--- config.mk ---
export PLATFORM = ihp-sg13g2
export DESIGN_NAME = mem_arbiter
export DESIGN_NICKNAME = d
export VERILOG_FILES = /design/src/rtl/mem_arbiter.sv
export SDC_FILE = /design/constraint.sdc
export NUM_CORES = 1
export LEC_CHECK = 0
export ABC_AREA = 1
export BUFFER_PORTS_ARGS = -buffer_cell sg13g2_buf_4
export CAP_MARGIN = 20
export CORE_ASPECT_RATIO = 1.4
export CORE_MARGIN = 24
export CORE_UTILIZATION = 41
export DETAILED_ROUTE_END_ITERATION = 8
export HOLD_SLACK_MARGIN = 0.08
export PLACE_DENSITY = 0.78
export SLEW_MARGIN = 20
export SYNTH_ARGS = -nofsm -noshare
export SYNTH_HDL_FRONTEND = slang
export SYNTH_SLANG_ARGS = --single-unit
--- constraint.sdc ---
create_clock -name clk -period 0.8 [get_ports clk]
set_clock_uncertainty 0.05 [all_clocks]
set_input_delay 0.08 -clock clk [delete_from_list [all_inputs] [get_ports clk]]
set_output_delay 0.08 -clock clk [all_outputs]
set_load 0.005 [all_outputs]
--- src/rtl/mem_arbiter.sv ---
// ---------------------------------------------------------------------------
// mem_arbiter
//
// Shares the single program/data memory of the 16-bit processor between two
// requesters: port 0 is the core (instruction fetch and LOAD/STORE), port 1
// is the program loader / debug port. Arbitration is round-robin, with an
// optional per-port lock that lets the most recent winner keep the memory for
// an atomic read-modify-write sequence. Only one transaction is in flight at
// a time; reads hold the arbiter in WAIT until the memory macro returns data.
//
// Parameters
//   ADDR_W   memory address width
//   DATA_W   memory word width (16-bit data is zero-extended by requesters)
//   RD_LAT   memory read latency in cycles, 1..4
//
// Ports
//   clk, rst                 system clock, synchronous active-high reset
//   pN_req/we/addr/wdata     port N request and its fields (N = 0, 1); the
//                            fields are sampled only in the grant cycle
//   pN_lock                  port N keeps ownership while high and requesting
//   pN_gnt                   port N accepted this cycle (combinational)
//   pN_rvalid                port N read data valid, one-cycle pulse
//   pN_rdata                 port N read data, holds last returned value
//   p0_stall                 core pipeline hold: p0_req and no p0_gnt
//   mem_en/we/addr/wdata     memory access strobe and fields, all zero when
//                            no grant is issued
//   mem_rdata                memory read data, valid RD_LAT cycles after issue
// ---------------------------------------------------------------------------
module mem_arbiter #(
  parameter int ADDR_W = 16,
  parameter int DATA_W = 26,
  parameter int RD_LAT = 1
) (
  input  logic              clk,
  input  logic              rst,

  input  logic              p0_req,
  input  logic              p0_we,
  input  logic [ADDR_W-1:0] p0_addr,
  input  logic [DATA_W-1:0] p0_wdata,
  input  logic              p0_lock,
  output logic              p0_gnt,
  output logic              p0_rvalid,
  output logic [DATA_W-1:0] p0_rdata,
  output logic              p0_stall,

  input  logic              p1_req,
  input  logic              p1_we,
  input  logic [ADDR_W-1:0] p1_addr,
  input  logic [DATA_W-1:0] p1_wdata,
  input  logic              p1_lock,
  output logic              p1_gnt,
  output logic              p1_rvalid,
  output logic [DATA_W-1:0] p1_rdata,

  output logic              mem_en,
  output logic              mem_we,
  output logic [ADDR_W-1:0] mem_addr,
  output logic [DATA_W-1:0] mem_wdata,
  input  logic [DATA_W-1:0] mem_rdata
);

  typedef enum logic {
    IDLE = 1'b0,
    WAIT = 1'b1
  } state_t;

  state_t     state;
  // Port that won the most recent grant; 1 out of reset so port 0 goes first.
  logic       last;
  // Port whose read is currently in flight.
  logic       owner;
  logic [2:0] wait_cnt;
  logic       any_gnt;

  // Winner selection. Grants are only possible in IDLE. With both ports
  // requesting, the previous winner keeps the memory if it holds its lock;
  // otherwise the port that did not win last time is served. A lock raised by
  // the other port is ignored because that port is not `last`.
  always_comb begin
    p0_gnt = 1'b0;
    p1_gnt = 1'b0;
    if (state == IDLE) begin
      if (p0_req && p1_req) begin
        if (!last && p0_lock) begin
          p0_gnt = 1'b1;
        end else if (last && p1_lock) begin
          p1_gnt = 1'b1;
        end else if (last) begin
          p0_gnt = 1'b1;
        end else begin
          p1_gnt = 1'b1;
        end
      end else if (p0_req) begin
        p0_gnt = 1'b1;
      end else if (p1_req) begin
        p1_gnt = 1'b1;
      end
    end
  end

  assign any_gnt  = p0_gnt | p1_gnt;
  assign p0_stall = p0_req & ~p0_gnt;

  // Memory command is driven straight from the winning port in the grant
  // cycle and forced to zero otherwise, so the macro sees a clean idle bus.
  always_comb begin
    mem_en    = 1'b0;
    mem_we    = 1'b0;
    mem_addr  = '0;
    mem_wdata = '0;
    if (p0_gnt) begin
      mem_en    = 1'b1;
      mem_we    = p0_we;
      mem_addr  = p0_addr;
      mem_wdata = p0_wdata;
    end else if (p1_gnt) begin
      mem_en    = 1'b1;
      mem_we    = p1_we;
      mem_addr  = p1_addr;
      mem_wdata = p1_wdata;
    end
  end

  // Sequencing FSM. A write completes in its grant cycle, so IDLE can grant
  // again next cycle. A read loads the latency counter and waits; the word is
  // captured on the edge where the counter reads 1 (end of cycle issue+RD_LAT)
  // and the rvalid pulse lands on the following cycle, which is already IDLE.
  // Reset drops any read in flight without producing rvalid for it.
  always_ff @(posedge clk) begin
    if (rst) begin
      state     <= IDLE;
      last      <= 1'b1;
      owner     <= 1'b0;
      wait_cnt  <= '0;
      p0_rvalid <= 1'b0;
      p1_rvalid <= 1'b0;
      p0_rdata  <= '0;
      p1_rdata  <= '0;
    end else begin
      p0_rvalid <= 1'b0;
      p1_rvalid <= 1'b0;
      case (state)
        IDLE: begin
          if (any_gnt) begin
            last <= p1_gnt;
            if (!mem_we) begin
              state    <= WAIT;
              wait_cnt <= 3'(RD_LAT);
              owner    <= p1_gnt;
            end
          end
        end
        WAIT: begin
          wait_cnt <= wait_cnt - 3'd1;
          if (wait_cnt == 3'd1) begin
            state <= IDLE;
            if (owner) begin
              p1_rvalid <= 1'b1;
              p1_rdata  <= mem_rdata;
            end else begin
              p0_rvalid <= 1'b1;
              p0_rdata  <= mem_rdata;
            end
          end
        end
        default: begin
          state <= IDLE;
        end
      endcase
    end
  end

endmodule

[Yosys cells after proc, flatten, opt, wreduce, memory -nomap -nowiden]
Cells that the tools add are included.
Word-level totals
  output and inout port bits: 101
  register bits after elaboration: 60
  word-level logic and storage cells: 59
Cells by class
  reduce and logical (&&, ||, !) cells: 10
  equal/unequal tests: 3
  muxes and demuxes: 30
  bitwise logic cells: 7
  add/sub/neg operators: 1
Operators by type and width (number)
  $mux 26: 2
  $mux 16: 2
  $mux 1: 22
  $reduce_and 3->1: 3
  $mux 3: 2
  $pmux 3 s2: 1
  $not 1->1: 5
  $ne 2x2->1 const B: 2
  $reduce_and 2->1: 2
  $eq 3x1->1 const B: 1
  $logic_and 1x1->1: 3
  $reduce_or 3->1: 1
  $sub 3x1->3 const B: 1
  $pmux 1 s2: 1
  $and 1x1->1: 1
  $logic_not 1->1: 1
  $or 1x1->1: 1

[Longest topological paths before layout]
Gate-level depths: netlist of the first run.
  depth after elaboration: 10
  gate-level depth with buffers: 9

[Least setup slack after synthesis of the first run]
OpenSTA, ideal clock, no wires.
  path kind: flip-flop to flip-flop
  from: register state
  to: register wait_cnt[1]
  clock period less this slack: 0.877 ns
  arrival time: 0.708 ns
  slack: -0.077 ns
  required time: 0.632 ns
  cell stages (with the launch flop): 7
  setup time: 0.118 ns
  path buffers: 0
  cells stage by stage: dfrbpq_1 > nor2_2 > nand3_1 > nand3_1 > nand2_1 > nand2_1 > nor2b_2
Between the ends
  word-level cells in the longest chain between the ends: 5
  elaborated cells on any way between the ends: 10
  those cells by class: eq/ne (2); mux (5); bitwise (2); reduce/logical (1)
Ends and longest elaborated chain
  from (decl): RTL line 68  | state_t state;
  from (signal assigned): RTL line 132  | state <= IDLE;
  from (signal assigned): RTL line 148  | state <= WAIT;
  from (signal assigned): RTL line 157  | state <= IDLE;
  $mux 1: RTL line 83  | if (state == IDLE) begin
  $mux 1: RTL line 117  | end else if (p1_gnt) begin
  $mux 1: RTL line 112  | if (p0_gnt) begin
  $ne 2x2->1 (no line)
  $reduce_and 2->1 (no line)
  to (signal assigned): RTL line 149  | wait_cnt <= 3'(RD_LAT);
  to (signal assigned): RTL line 155  | wait_cnt <= wait_cnt - 3'd1;
  to (decl): RTL line 73  | logic [2:0] wait_cnt;
Several ways; a longest one is shown, not always the timed one.
A chain may end at the register's enable or synchronous reset.

[Worst setup path in the final report of the first run]
  from: register last
  to: output port mem_wdata[13]
Between the ends
  word-level cells in the longest chain between the ends: 7
  elaborated cells on any way between the ends: 15
  those cells by class: mux (12); reduce/logical (3)
Ends and longest elaborated chain
  from (decl): RTL line 70  | logic last;
  from (signal assigned): RTL line 146  | last <= p1_gnt;
  $mux 1, or another cell as far along: RTL line 89  | end else if (last) begin
  $mux 1 or $logic_and 1x1->1 (tied branches): RTL line 87, 85
  $mux 1: RTL line 85  | if (!last && p0_lock) begin
  $mux 1: RTL line 84  | if (p0_req && p1_req) begin
  $mux 1: RTL line 83
  $mux 26: RTL line 117
  $mux 26 (*): RTL line 112
  to (decl): RTL line 59  | output logic [DATA_W-1:0] mem_wdata,
Mark *: on every way between the ends. The rest lies on a longest branch, timed or not.

==> parameters.txt, run 1 <==
Parameter                              Value

Placement
  HPWL after DPL    17700 µm
  Number of I/O port buffers    218
  Worst setup slack before clock tree synthesis    -0.275 ns
  Final weighted congestion in routability-driven placement    0.655

GRT
  Maximum number of pins on one net before global-route repair    17
  Global-route wire length before repair    32700 µm
  GR Overflow Total    0
  Via count of the first global-routing pass    4136
  Number of antenna violations at the first check in global routing    0
  GRT Util Overall    10.8%

Layout
  Layout area overhead    107%
  Final cell utilization of the core    88.4%
  FILL cells    361
  Proportion of layout cells with a drive suffix above 1    44.9%
  Net count of the finished layout    958
  Antenna fix cells    0

Detailed routing
  Metal2 WL    12600 µm
  1st-iter DRT viols    417
  Number of vias in the routed layout    4678
  Remaining DRCs    0
  Detail-routed via count per cell    5.56
  Post-DRT Antenna Nets    0
  Final routed wirelength across all metal layers    27000 µm
  Total Metal3 wirelength after detailed routing    12100 µm
  Average wire per cell in the routed design    32.1 µm
  First drt pass iteration count    5
  Routed Metal4 length    2260 µm

Logic synthesis
  Mean instance size in the synthesized netlist    13.8 µm²
  Portion of the post-synthesis area used by sequential elements    49.8%
  Count of synthesis-stage warnings from yosys    1
  Synth Register Bits    60
  Post-synth design cell area    0.00590 mm²
  Library cells used by synthesis    18
  Fraction of post-synthesis cell area in the top cell type by area    49.8%
  Synthesized netlist cell count    427
  Top flip-flop cell by instance count after synthesis    dfrbpq_1
  Count leader, synth    inv_1
  Synth cell count leaders    inv_1, o21ai_1, dfrbpq_1
  Post-synthesis cell type with the largest combined area    dfrbpq_1
  Largest cells by area after synthesis    dfrbpq_1, o21ai_1, inv_1

Setup path
  Kind of end point of the critical path    output port
  Critical Path Start Type    flip-flop
  Critical path capture point    mem_wdata[13]
  Required arrival time at the worst endpoint    0.67 ns
  Register-to-register path setup slack    -0.53 ns
  First element of the critical path    last$_SDFFE_PP1P_
  Reg-to-Reg Start    last$_SDFFE_PP1P_
  Worst reg2reg path depth    12
  Worst reg2reg path endpoint    wait_cnt[2]$_SDFFE_PP0P_
  CP Max Fanout    8
  Worst Path Arrival    1.24 ns
  Crit path kind    reg -> out

Timing
  Number of max-fanout violations in the final report    1
  Tightest Pin Transition    0.191 ns
  Final critical-path required period    1.37 ns
  Post-route clock period utilization    171%
  Final Max Tran Viols    0
  Post-route setup slack    -0.569 ns
  Highest Clock Rate    731 MHz
  Setup TNS    -45.80 ns
  Final-report hold violation count    0
  Worst slew margin    92.4%
  Total of endpoints with negative setup slack in the final report    107
  RSZ-0062 raised after global routing    true

Clock network
  Clk sink count    60
  Clk root buf    buf_4
  Clock latency on the worst-skew pair    0.33 ns
  Clock tree from TritonCTS    done
  Number of buffers added by the clock tree synthesis step    17
  H-tree Lvls    4
  CTS clk-pin slew, worst paths    0.03 ns
  Maximum buffer depth of the clock tree    2

Floorplanning
  Total die area    0.0284 mm²
  Tap cells    0
  Vertical die dimension    190 µm
  Die width    149 µm
  Ports placed on the boundary    219
  Initial core utilization    42.8%
  Area of the placeable core    0.0138 mm²
  Row cnt    36

Power and ir drop
  Clock share of power    26.3%
  Proportion of total power due to net switching    21.7%
  Combinational cell fraction of total power    26.2%
  Cell-internal power    7.28 mW
  Seq pwr share    47.4%
  Net Sw Power    2.02 mW
  Post-route total power    9.30 mW
  Leakage power    270 nW
  Pwr per Cell Area    763 mW/mm²
  Max IR drop VDD    12200 µV

Status
  Violations in the final reports    max-fanout violations, negative setup slack
  Outcome    finished with violations

Job
  Total of max-cap violations    0

Worst hold path
  Worst min-delay path class    in -> reg
==> through the flow <==
stage / area [µm²] / instances / hold WS [ns]
2_1_floorplan: 6330 / 486 / 0.0827
3_3_place_gp: 10000 / 752 / 0.179
3_5_place_dp: 10000 / 752 / 0.183
4_1_cts: 11500 / 833 / 0.132
5_1_grt: 12200 / 842 / 0.194
6_report: 12200 / 842 / 0.204
==> logic make-up (layout without fill, tap and decap cells) <==
kind of cell / Yosys count / after routing / synth area share, %
simple gates: 82 / 82 / 11.3
other cells: 1 / 60 / 0.123
buf+inv: 132 / 488 / 15.3
compound gates: 152 / 152 / 23.4
flops: 60 / 60 / 49.8
==> worst min path at each step <==
stage	slack (ns)	depth (start not counted)	endpoint	start
floorplan	0.08	1	state$_SDFF_PP0_	rst
global placement	0.18	2	state$_SDFF_PP0_	rst
detailed placement	0.18	2	p1_rvalid$_SDFF_PP0_	rst
CTS	0.13	5	wait_cnt[0]$_SDFFE_PP0P_	p0_we
global route	0.19	7	last$_SDFFE_PP1P_	p0_req
finish	0.20	7	last$_SDFFE_PP1P_	p0_req
==> power groups by stage <==
stage | Combinational [mW] | Clock [mW] | Sequential, mW
2_1_floorplan | 0.595 | 0 | 4.40
3_3_place_gp | 1.73 | 0 | 4.41
3_5_place_dp | 1.78 | 0 | 4.42
4_1_cts | 2.06 | 2.41 | 4.38
5_1_grt | 2.58 | 2.58 | 4.42
6_report | 2.44 | 2.45 | 4.41
==> critical path, cell delays in order (launching register included) <==
cell and delay, ns:
dfrbpq_2 0.19, nand2_2 0.03, buf_2 0.07, nand2_2 0.05, nand2_2 0.04, nand2_2 0.07
buf_8 0.11, buf_8 0.09, o21ai_1 0.12, buf_4 0.13
==> sequential cells by signal (all words and copies together) (netlist names) <==
register / cells
wait_cnt: 3
p0_rvalid: 1
p1_rdata: 26
state: 1
last: 1
owner: 1
p0_rdata: 26
p1_rvalid: 1
==> layout by cell type (no fill, tap or decap), types with 18 or more instances in the layout <==
cell | Yosys | final
dfrbpq_2 | 0 | 25
buf_2 | 6 | 22
buf_16 | 0 | 18
o21ai_1 | 97 | 97
tiehi | 1 | 60
dfrbpq_1 | 60 | 35
buf_4 | 8 | 219
a21oi_1 | 55 | 45
buf_8 | 4 | 39
inv_1 | 104 | 106
nand2_1 | 54 | 26
dlygate4sd3_1 | 0 | 27
nand2_2 | 5 | 33
buf_1 | 8 | 53
==> metal layers <==
layer   up-vias  track usage [%]  share of wire (%)
Metal1     2166                -                  -
Metal2     2177             26.6                 47
Metal3      329             17.5                 45
Metal4        6            0.223                8.3
Metal5        -                0               0.13
==> layout make-up <==
cell class                 instances  area (µm²)  area share [%]
sequential                        60        2980            24.5
tie                               60         435            3.57
clock inverter                     4        21.8           0.179
timing repair buffer             361        5550            45.5
multi-input combinational        234        2210            18.2
inverter                         106         588            4.83
clock buffer                      17         392            3.22
==> what timing repair did <==
item | CTS | global route
endpoints found under the hold margin | 56 | 0
setup buffers | 37 | 23
hold buffers | 27 | 0
setup endpoints to repair | 105 | 128
gates resized for setup | 51 | 95
pin swaps | 17 | 27
No activity file was read; power rests on OpenSTA's default activity.
==> run 2, diff against run 1 <==
Settings changed: SLEW_MARGIN 20 to 25.
Clock period 0.8 ns to 1.11 ns, I/O delays scaled along.
==> parameters.txt, run 2 (synthesized netlist as in run 1, its figures left out) <==
Parameter                              Value

Detailed routing
  Final routed wirelength across all metal layers    23000 µm
  Remaining DRCs    0
  Average wire per cell in the routed design    28.5 µm
  Detail-routed via count per cell    5.16
  First drt pass iteration count    4
  Number of vias in the routed layout    4168
  1st-iter DRT viols    340
  Post-DRT Antenna Nets    0

GRT
  GRT Util Overall    10.1%
  Number of antenna violations at the first check in global routing    0
  Maximum number of pins on one net before global-route repair    17
  Global-route wire length before repair    30500 µm
  GR Overflow Total    0
  Via count of the first global-routing pass    3929

Timing
  Final critical-path required period    1.50 ns
  Final-report hold violation count    0
  Worst-case hold slack    0.154 ns
  Highest Clock Rate    668 MHz
  Number of max-fanout violations in the final report    1
  RSZ-0062 raised after global routing    true
  Worst slew margin    92.3%
  Total of endpoints with negative setup slack in the final report    47
  Setup TNS    -11.82 ns
  Post-route setup slack    -0.386 ns
  Tightest Pin Transition    0.193 ns
  Post-route clock period utilization    135%
  Final Max Tran Viols    0

Clock network
  CTS clk-pin slew, worst paths    0.03 ns
  H-tree Lvls    4
  Clk sink count    60
  Maximum buffer depth of the clock tree    2
  Number of buffers added by the clock tree synthesis step    17
  Clock latency on the worst-skew pair    0.33 ns
  Clk root buf    buf_4
  Clock tree from TritonCTS    done

Power and ir drop
  Seq pwr share    49.3%
  Clock share of power    26.6%
  Pwr per Cell Area    560 mW/mm²
  Combinational cell fraction of total power    24.1%
  Net Sw Power    1.30 mW
  Max IR drop VDD    5990 µV
  Proportion of total power due to net switching    20.3%
  Cell-internal power    5.12 mW
  Post-route total power    6.42 mW
  Leakage power    289 nW

Floorplanning
  Tap cells    0
  Ports placed on the boundary    219
  Total die area    0.0284 mm²
  Row cnt    36
  Vertical die dimension    190 µm
  Area of the placeable core    0.0138 mm²
  Initial core utilization    42.8%
  Die width    149 µm

Layout
  Net count of the finished layout    924
  Biggest regs    p0_rdata: 26 flops, p1_rdata: 26 flops, wait_cnt: 3 flops
  Most common cell after layout, fill and taps aside    buf_4
  Antenna fix cells    0
  Layout area overhead    94.4%
  Proportion of layout cells with a drive suffix above 1    40.0%
  Commonest cells after routing, fill and taps aside    buf_4, inv_1, o21ai_1

Job
  Total of max-cap violations    0

Setup path
  Critical Path Start Type    flip-flop
  Required arrival time at the worst endpoint    0.95 ns
  Worst Path Arrival    1.34 ns
  Crit path kind    reg -> out
  First element of the critical path    last$_SDFFE_PP1P_
  Kind of end point of the critical path    output port
  Reg-to-Reg Start    last$_SDFFE_PP1P_
  CP Max Fanout    7

Status
  Violations in the final reports    max-fanout violations, negative setup slack
  Outcome    finished with violations

Placement
  HPWL after DPL    16900 µm
  Number of I/O port buffers    218
  Final weighted congestion in routability-driven placement    0.639

Worst hold path
  Worst Hold Launch    p0_we
  Worst min-delay path class    in -> reg
[run 2: cell count changes in the layout (fill, tap and decap cells not counted), moves of 3 or more]
cell,before,now
buf_16,18,11
dfrbpq_1,35,56
nand2_1,26,30
buf_2,22,11
nand2_2,33,29
buf_8,39,30
buf_1,53,38
a21oi_2,10,3
a21oi_1,45,52
buf_4,219,227
nor2_1,1,4
nor2_2,5,2
dfrbpq_2,25,4
[run 2: worst paths after layout]
kind / endpoint / slack (ns) / cells after the start
worst max-delay path: mem_wdata[2] / -0.39 / 10
worst min register to register: p0_rdata[25]$_SDFFE_PP0P_ / 0.24 / 2
worst min-delay path: owner$_SDFFE_PP0P_ / 0.15 / 5
worst max register to register: wait_cnt[1]$_SDFFE_PP0P_ / -0.01 / 10
[run 2: layout make-up]
class | count | area [µm²]
tie | 60 | 435
clock buffer | 17 | 392
clock inverter | 4 | 21.8
fill | 463 | 2320
inverter | 106 | 590
timing repair buffer | 327 | 4930
multi-input combinational | 234 | 2150
sequential | 60 | 2950
[run 2: per-stage QoR]
step / cells / area (µm²) / util, % / worst slack (ns)
after CTS: 795 / 10900 / 78.9 / -0.290
after floorplan: 486 / 6330 / - / 0.233
final: 808 / 11500 / 83.2 / -0.386
after global placement: 730 / 9660 / 70.1 / -0.00810
after detailed placement: 730 / 9660 / 70.1 / -0.0394
after global routing: 808 / 11500 / 83.2 / -0.480
[run 2: timing repair]
item                                   4_1_cts  5_1_grt
resized for setup                           33       63
endpoints found under the hold margin       56        0
pin swaps                                    5       18
setup buffers                               19       19
setup endpoints to repair                   65       95
hold buffers                                27        0
[run 2: worst max-delay path: stages (launching register included)]
cell and delay, ns:
dfrbpq_2 0.20, inv_2 0.03, nand2_2 0.03, nand2_2 0.05, nand2_2 0.04, nand2_2 0.10, buf_8 0.12, buf_16 0.08
buf_1 0.07, o21ai_1 0.15, buf_4 0.15
[run 2: layer usage]
metal   track usage [%]  share of wire [%]  up-vias  routed length (µm)
Metal1                -                  -     2090                   -
Metal2             23.9                 49     1943               11200
Metal3             17.0                 48      135               11000
Metal4            0.175                3.6        0                 827
Metal5                0                  0        -                   0
[run 2: power groups by stage]
stage	sequential, mW	clock, mW	combinational [mW]
floorplan	3.17	0	0.428
CTS	3.16	1.74	1.34
finish	3.16	1.71	1.55
global route	3.17	1.83	1.65
detailed placement	3.18	0	1.16
global placement	3.18	0	1.14
==> run 3, diff against run 2 <==
Settings changed: BUFFER_PORTS_ARGS -buffer_cell sg13g2_buf_4 to -buffer_cell sg13g2_buf_2, CORE_MARGIN 24 to default, CORE_UTILIZATION 41 to 35, PLACE_DENSITY 0.78 to 0.68.
==> parameters.txt, run 3 (synthesized netlist as in run 1, its figures left out) <==
Parameter                              Value

Status
  Outcome    finished with violations
  Violations in the final reports    max-fanout violations, negative setup slack

Timing
  Worst slew margin    93.3%
  Post-route setup slack    -0.239 ns
  Tightest Pin Transition    0.167 ns
  Final Max Tran Viols    0
  Final critical-path required period    1.35 ns
  Total of endpoints with negative setup slack in the final report    51
  RSZ-0062 raised after global routing    true
  Number of max-fanout violations in the final report    1
  Final-report hold violation count    0
  Setup TNS    -8.58 ns
  Post-route clock period utilization    122%
  Highest Clock Rate    741 MHz

Clock network
  Clock latency on the worst-skew pair    0.29 ns
  Number of buffers added by the clock tree synthesis step    17
  Maximum buffer depth of the clock tree    2
  Clk sink count    60
  Clk root buf    buf_8
  H-tree Lvls    4
  CTS clk-pin slew, worst paths    0.03 ns
  Clock tree from TritonCTS    done

Floorplanning
  Initial core utilization    35.6%
  Die width    145 µm
  Tap cells    0
  Area of the placeable core    0.0165 mm²
  Vertical die dimension    189 µm
  Total die area    0.0273 mm²
  Ports placed on the boundary    219
  Row cnt    40

Detailed routing
  Remaining DRCs    0
  First drt pass iteration count    4
  Average wire per cell in the routed design    23.0 µm
  Number of vias in the routed layout    3989
  Detail-routed via count per cell    4.87
  Post-DRT Antenna Nets    0
  Final routed wirelength across all metal layers    18800 µm
  1st-iter DRT viols    181

Power and ir drop
  Pwr per Cell Area    669 mW/mm²
  Max IR drop VDD    12900 µV
  Leakage power    451 nW
  Post-route total power    7.47 mW

GRT
  Maximum number of pins on one net before global-route repair    17
  Number of antenna violations at the first check in global routing    0
  GRT Util Overall    8.70%
  GR Overflow Total    0
  Global-route wire length before repair    26600 µm
  Via count of the first global-routing pass    3776

Setup path
  Number of buffers and inverters on the critical path    4
  Family with the most delay on the worst path    buffers and inverters
  Required arrival time at the worst endpoint    0.95 ns
  Critical Path Start Type    flip-flop
  Cells traversed along the worst timing path    inv_2 -> nand2_2 -> nand2_2 -> nand2_2 -> nand2_2 -> buf_8 -> buf_1 -> o21ai_1 -> buf_2
  Slowest stage delay, CP    0.20 ns
  CP Max Fanout    4
  Crit path kind    reg -> out
  Worst Path Arrival    1.19 ns
  Critical-path cell with the highest stage delay    dfrbpq_2
  Crit path top cell by count    nand2_2
  Kind of end point of the critical path    output port

Layout
  Final Cell Area    0.0112 mm²
  Biggest regs    p0_rdata: 26 flops, p1_rdata: 26 flops, wait_cnt: 3 flops
  Proportion of layout cells with a drive suffix above 1    41.4%
  Layout area overhead    89.4%
  Commonest cells after routing, fill and taps aside    buf_2, inv_1, o21ai_1
  Antenna fix cells    0
  Net count of the finished layout    935
  Most common cell after layout, fill and taps aside    buf_2
  FILL cells    788

Placement
  Number of I/O port buffers    218
  Worst setup slack before clock tree synthesis    -0.0109 ns
  Area of placed instances    0.00856 mm²
  Final weighted congestion in routability-driven placement    0.655
  HPWL after DPL    14400 µm

Worst hold path
  Worst min-delay path class    in -> reg

Job
  Total of max-cap violations    0
## run 3: cell types whose count changed in the layout (fill, tap and decap cells not counted), sizes merged
cell and delta:
buf +11
## run 3: per-layer routing
metal | up-vias | GRT usage [%] | routed length, µm
Metal2 | 1775 | 21.3 | 9770
Metal3 | 101 | 14.2 | 8550
Metal4 | 0 | 0.118 | 482
Metal5 | - | 0 | 0
Metal1 | 2113 | - | -
## run 3: path summary, 6_finish.rpt
kind	start	slack (ns)	cells past startpoint	to
min reg2reg	p0_rdata[19]$_SDFFE_PP0P_	0.23	2	p0_rdata[19]$_SDFFE_PP0P_
max reg2reg	wait_cnt[1]$_SDFFE_PP0P_	-0.04	10	p0_rdata[0]$_SDFFE_PP0P_
max	last$_SDFFE_PP1P_	-0.24	9	mem_wdata[3]
min	p1_req	0.17	5	last$_SDFFE_PP1P_
## run 3: through the flow
stage,hold slack (ns),instances,utilization [%]
after floorplan,0.114,486,-
after global placement,0.224,730,51.7
after detailed placement,0.228,730,51.7
after CTS,0.140,791,60.2
after global routing,0.190,819,67.5
final,0.170,819,67.5
## run 3: where the power goes
part           total, mW  switching [mW]  internal, mW
Sequential          3.16          0.0528          3.11
Clock               2.93           0.773          2.16
Combinational       1.38           0.582         0.797
Total               7.47            1.41          6.07
## run 3: layout make-up
type | count | area (µm²) | share of cell area (%)
sequential | 60 | 2950 | 26.4
inverter | 106 | 593 | 5.31
tie | 60 | 435 | 3.90
multi-input combinational | 234 | 2150 | 19.3
timing repair buffer | 338 | 4270 | 38.2
clock buffer | 17 | 749 | 6.71
clock inverter | 4 | 21.8 | 0.195
## run 3: repair_timing
action | in CTS | in global routing
pin swaps | 7 | 27
cloned | 0 | 0
hold endpoints to repair | 56 | 0
hold buffers | 27 | 0
setup buffers | 13 | 30
resized for setup | 21 | 109
endpoints found under the setup margin | 50 | 98
## run 3: tightest hold or removal path: stages
cell     delay (ns)
buf_2          0.06
nor2b_2        0.10
nor2_2         0.07
a21oi_1        0.07
nand2_1        0.03
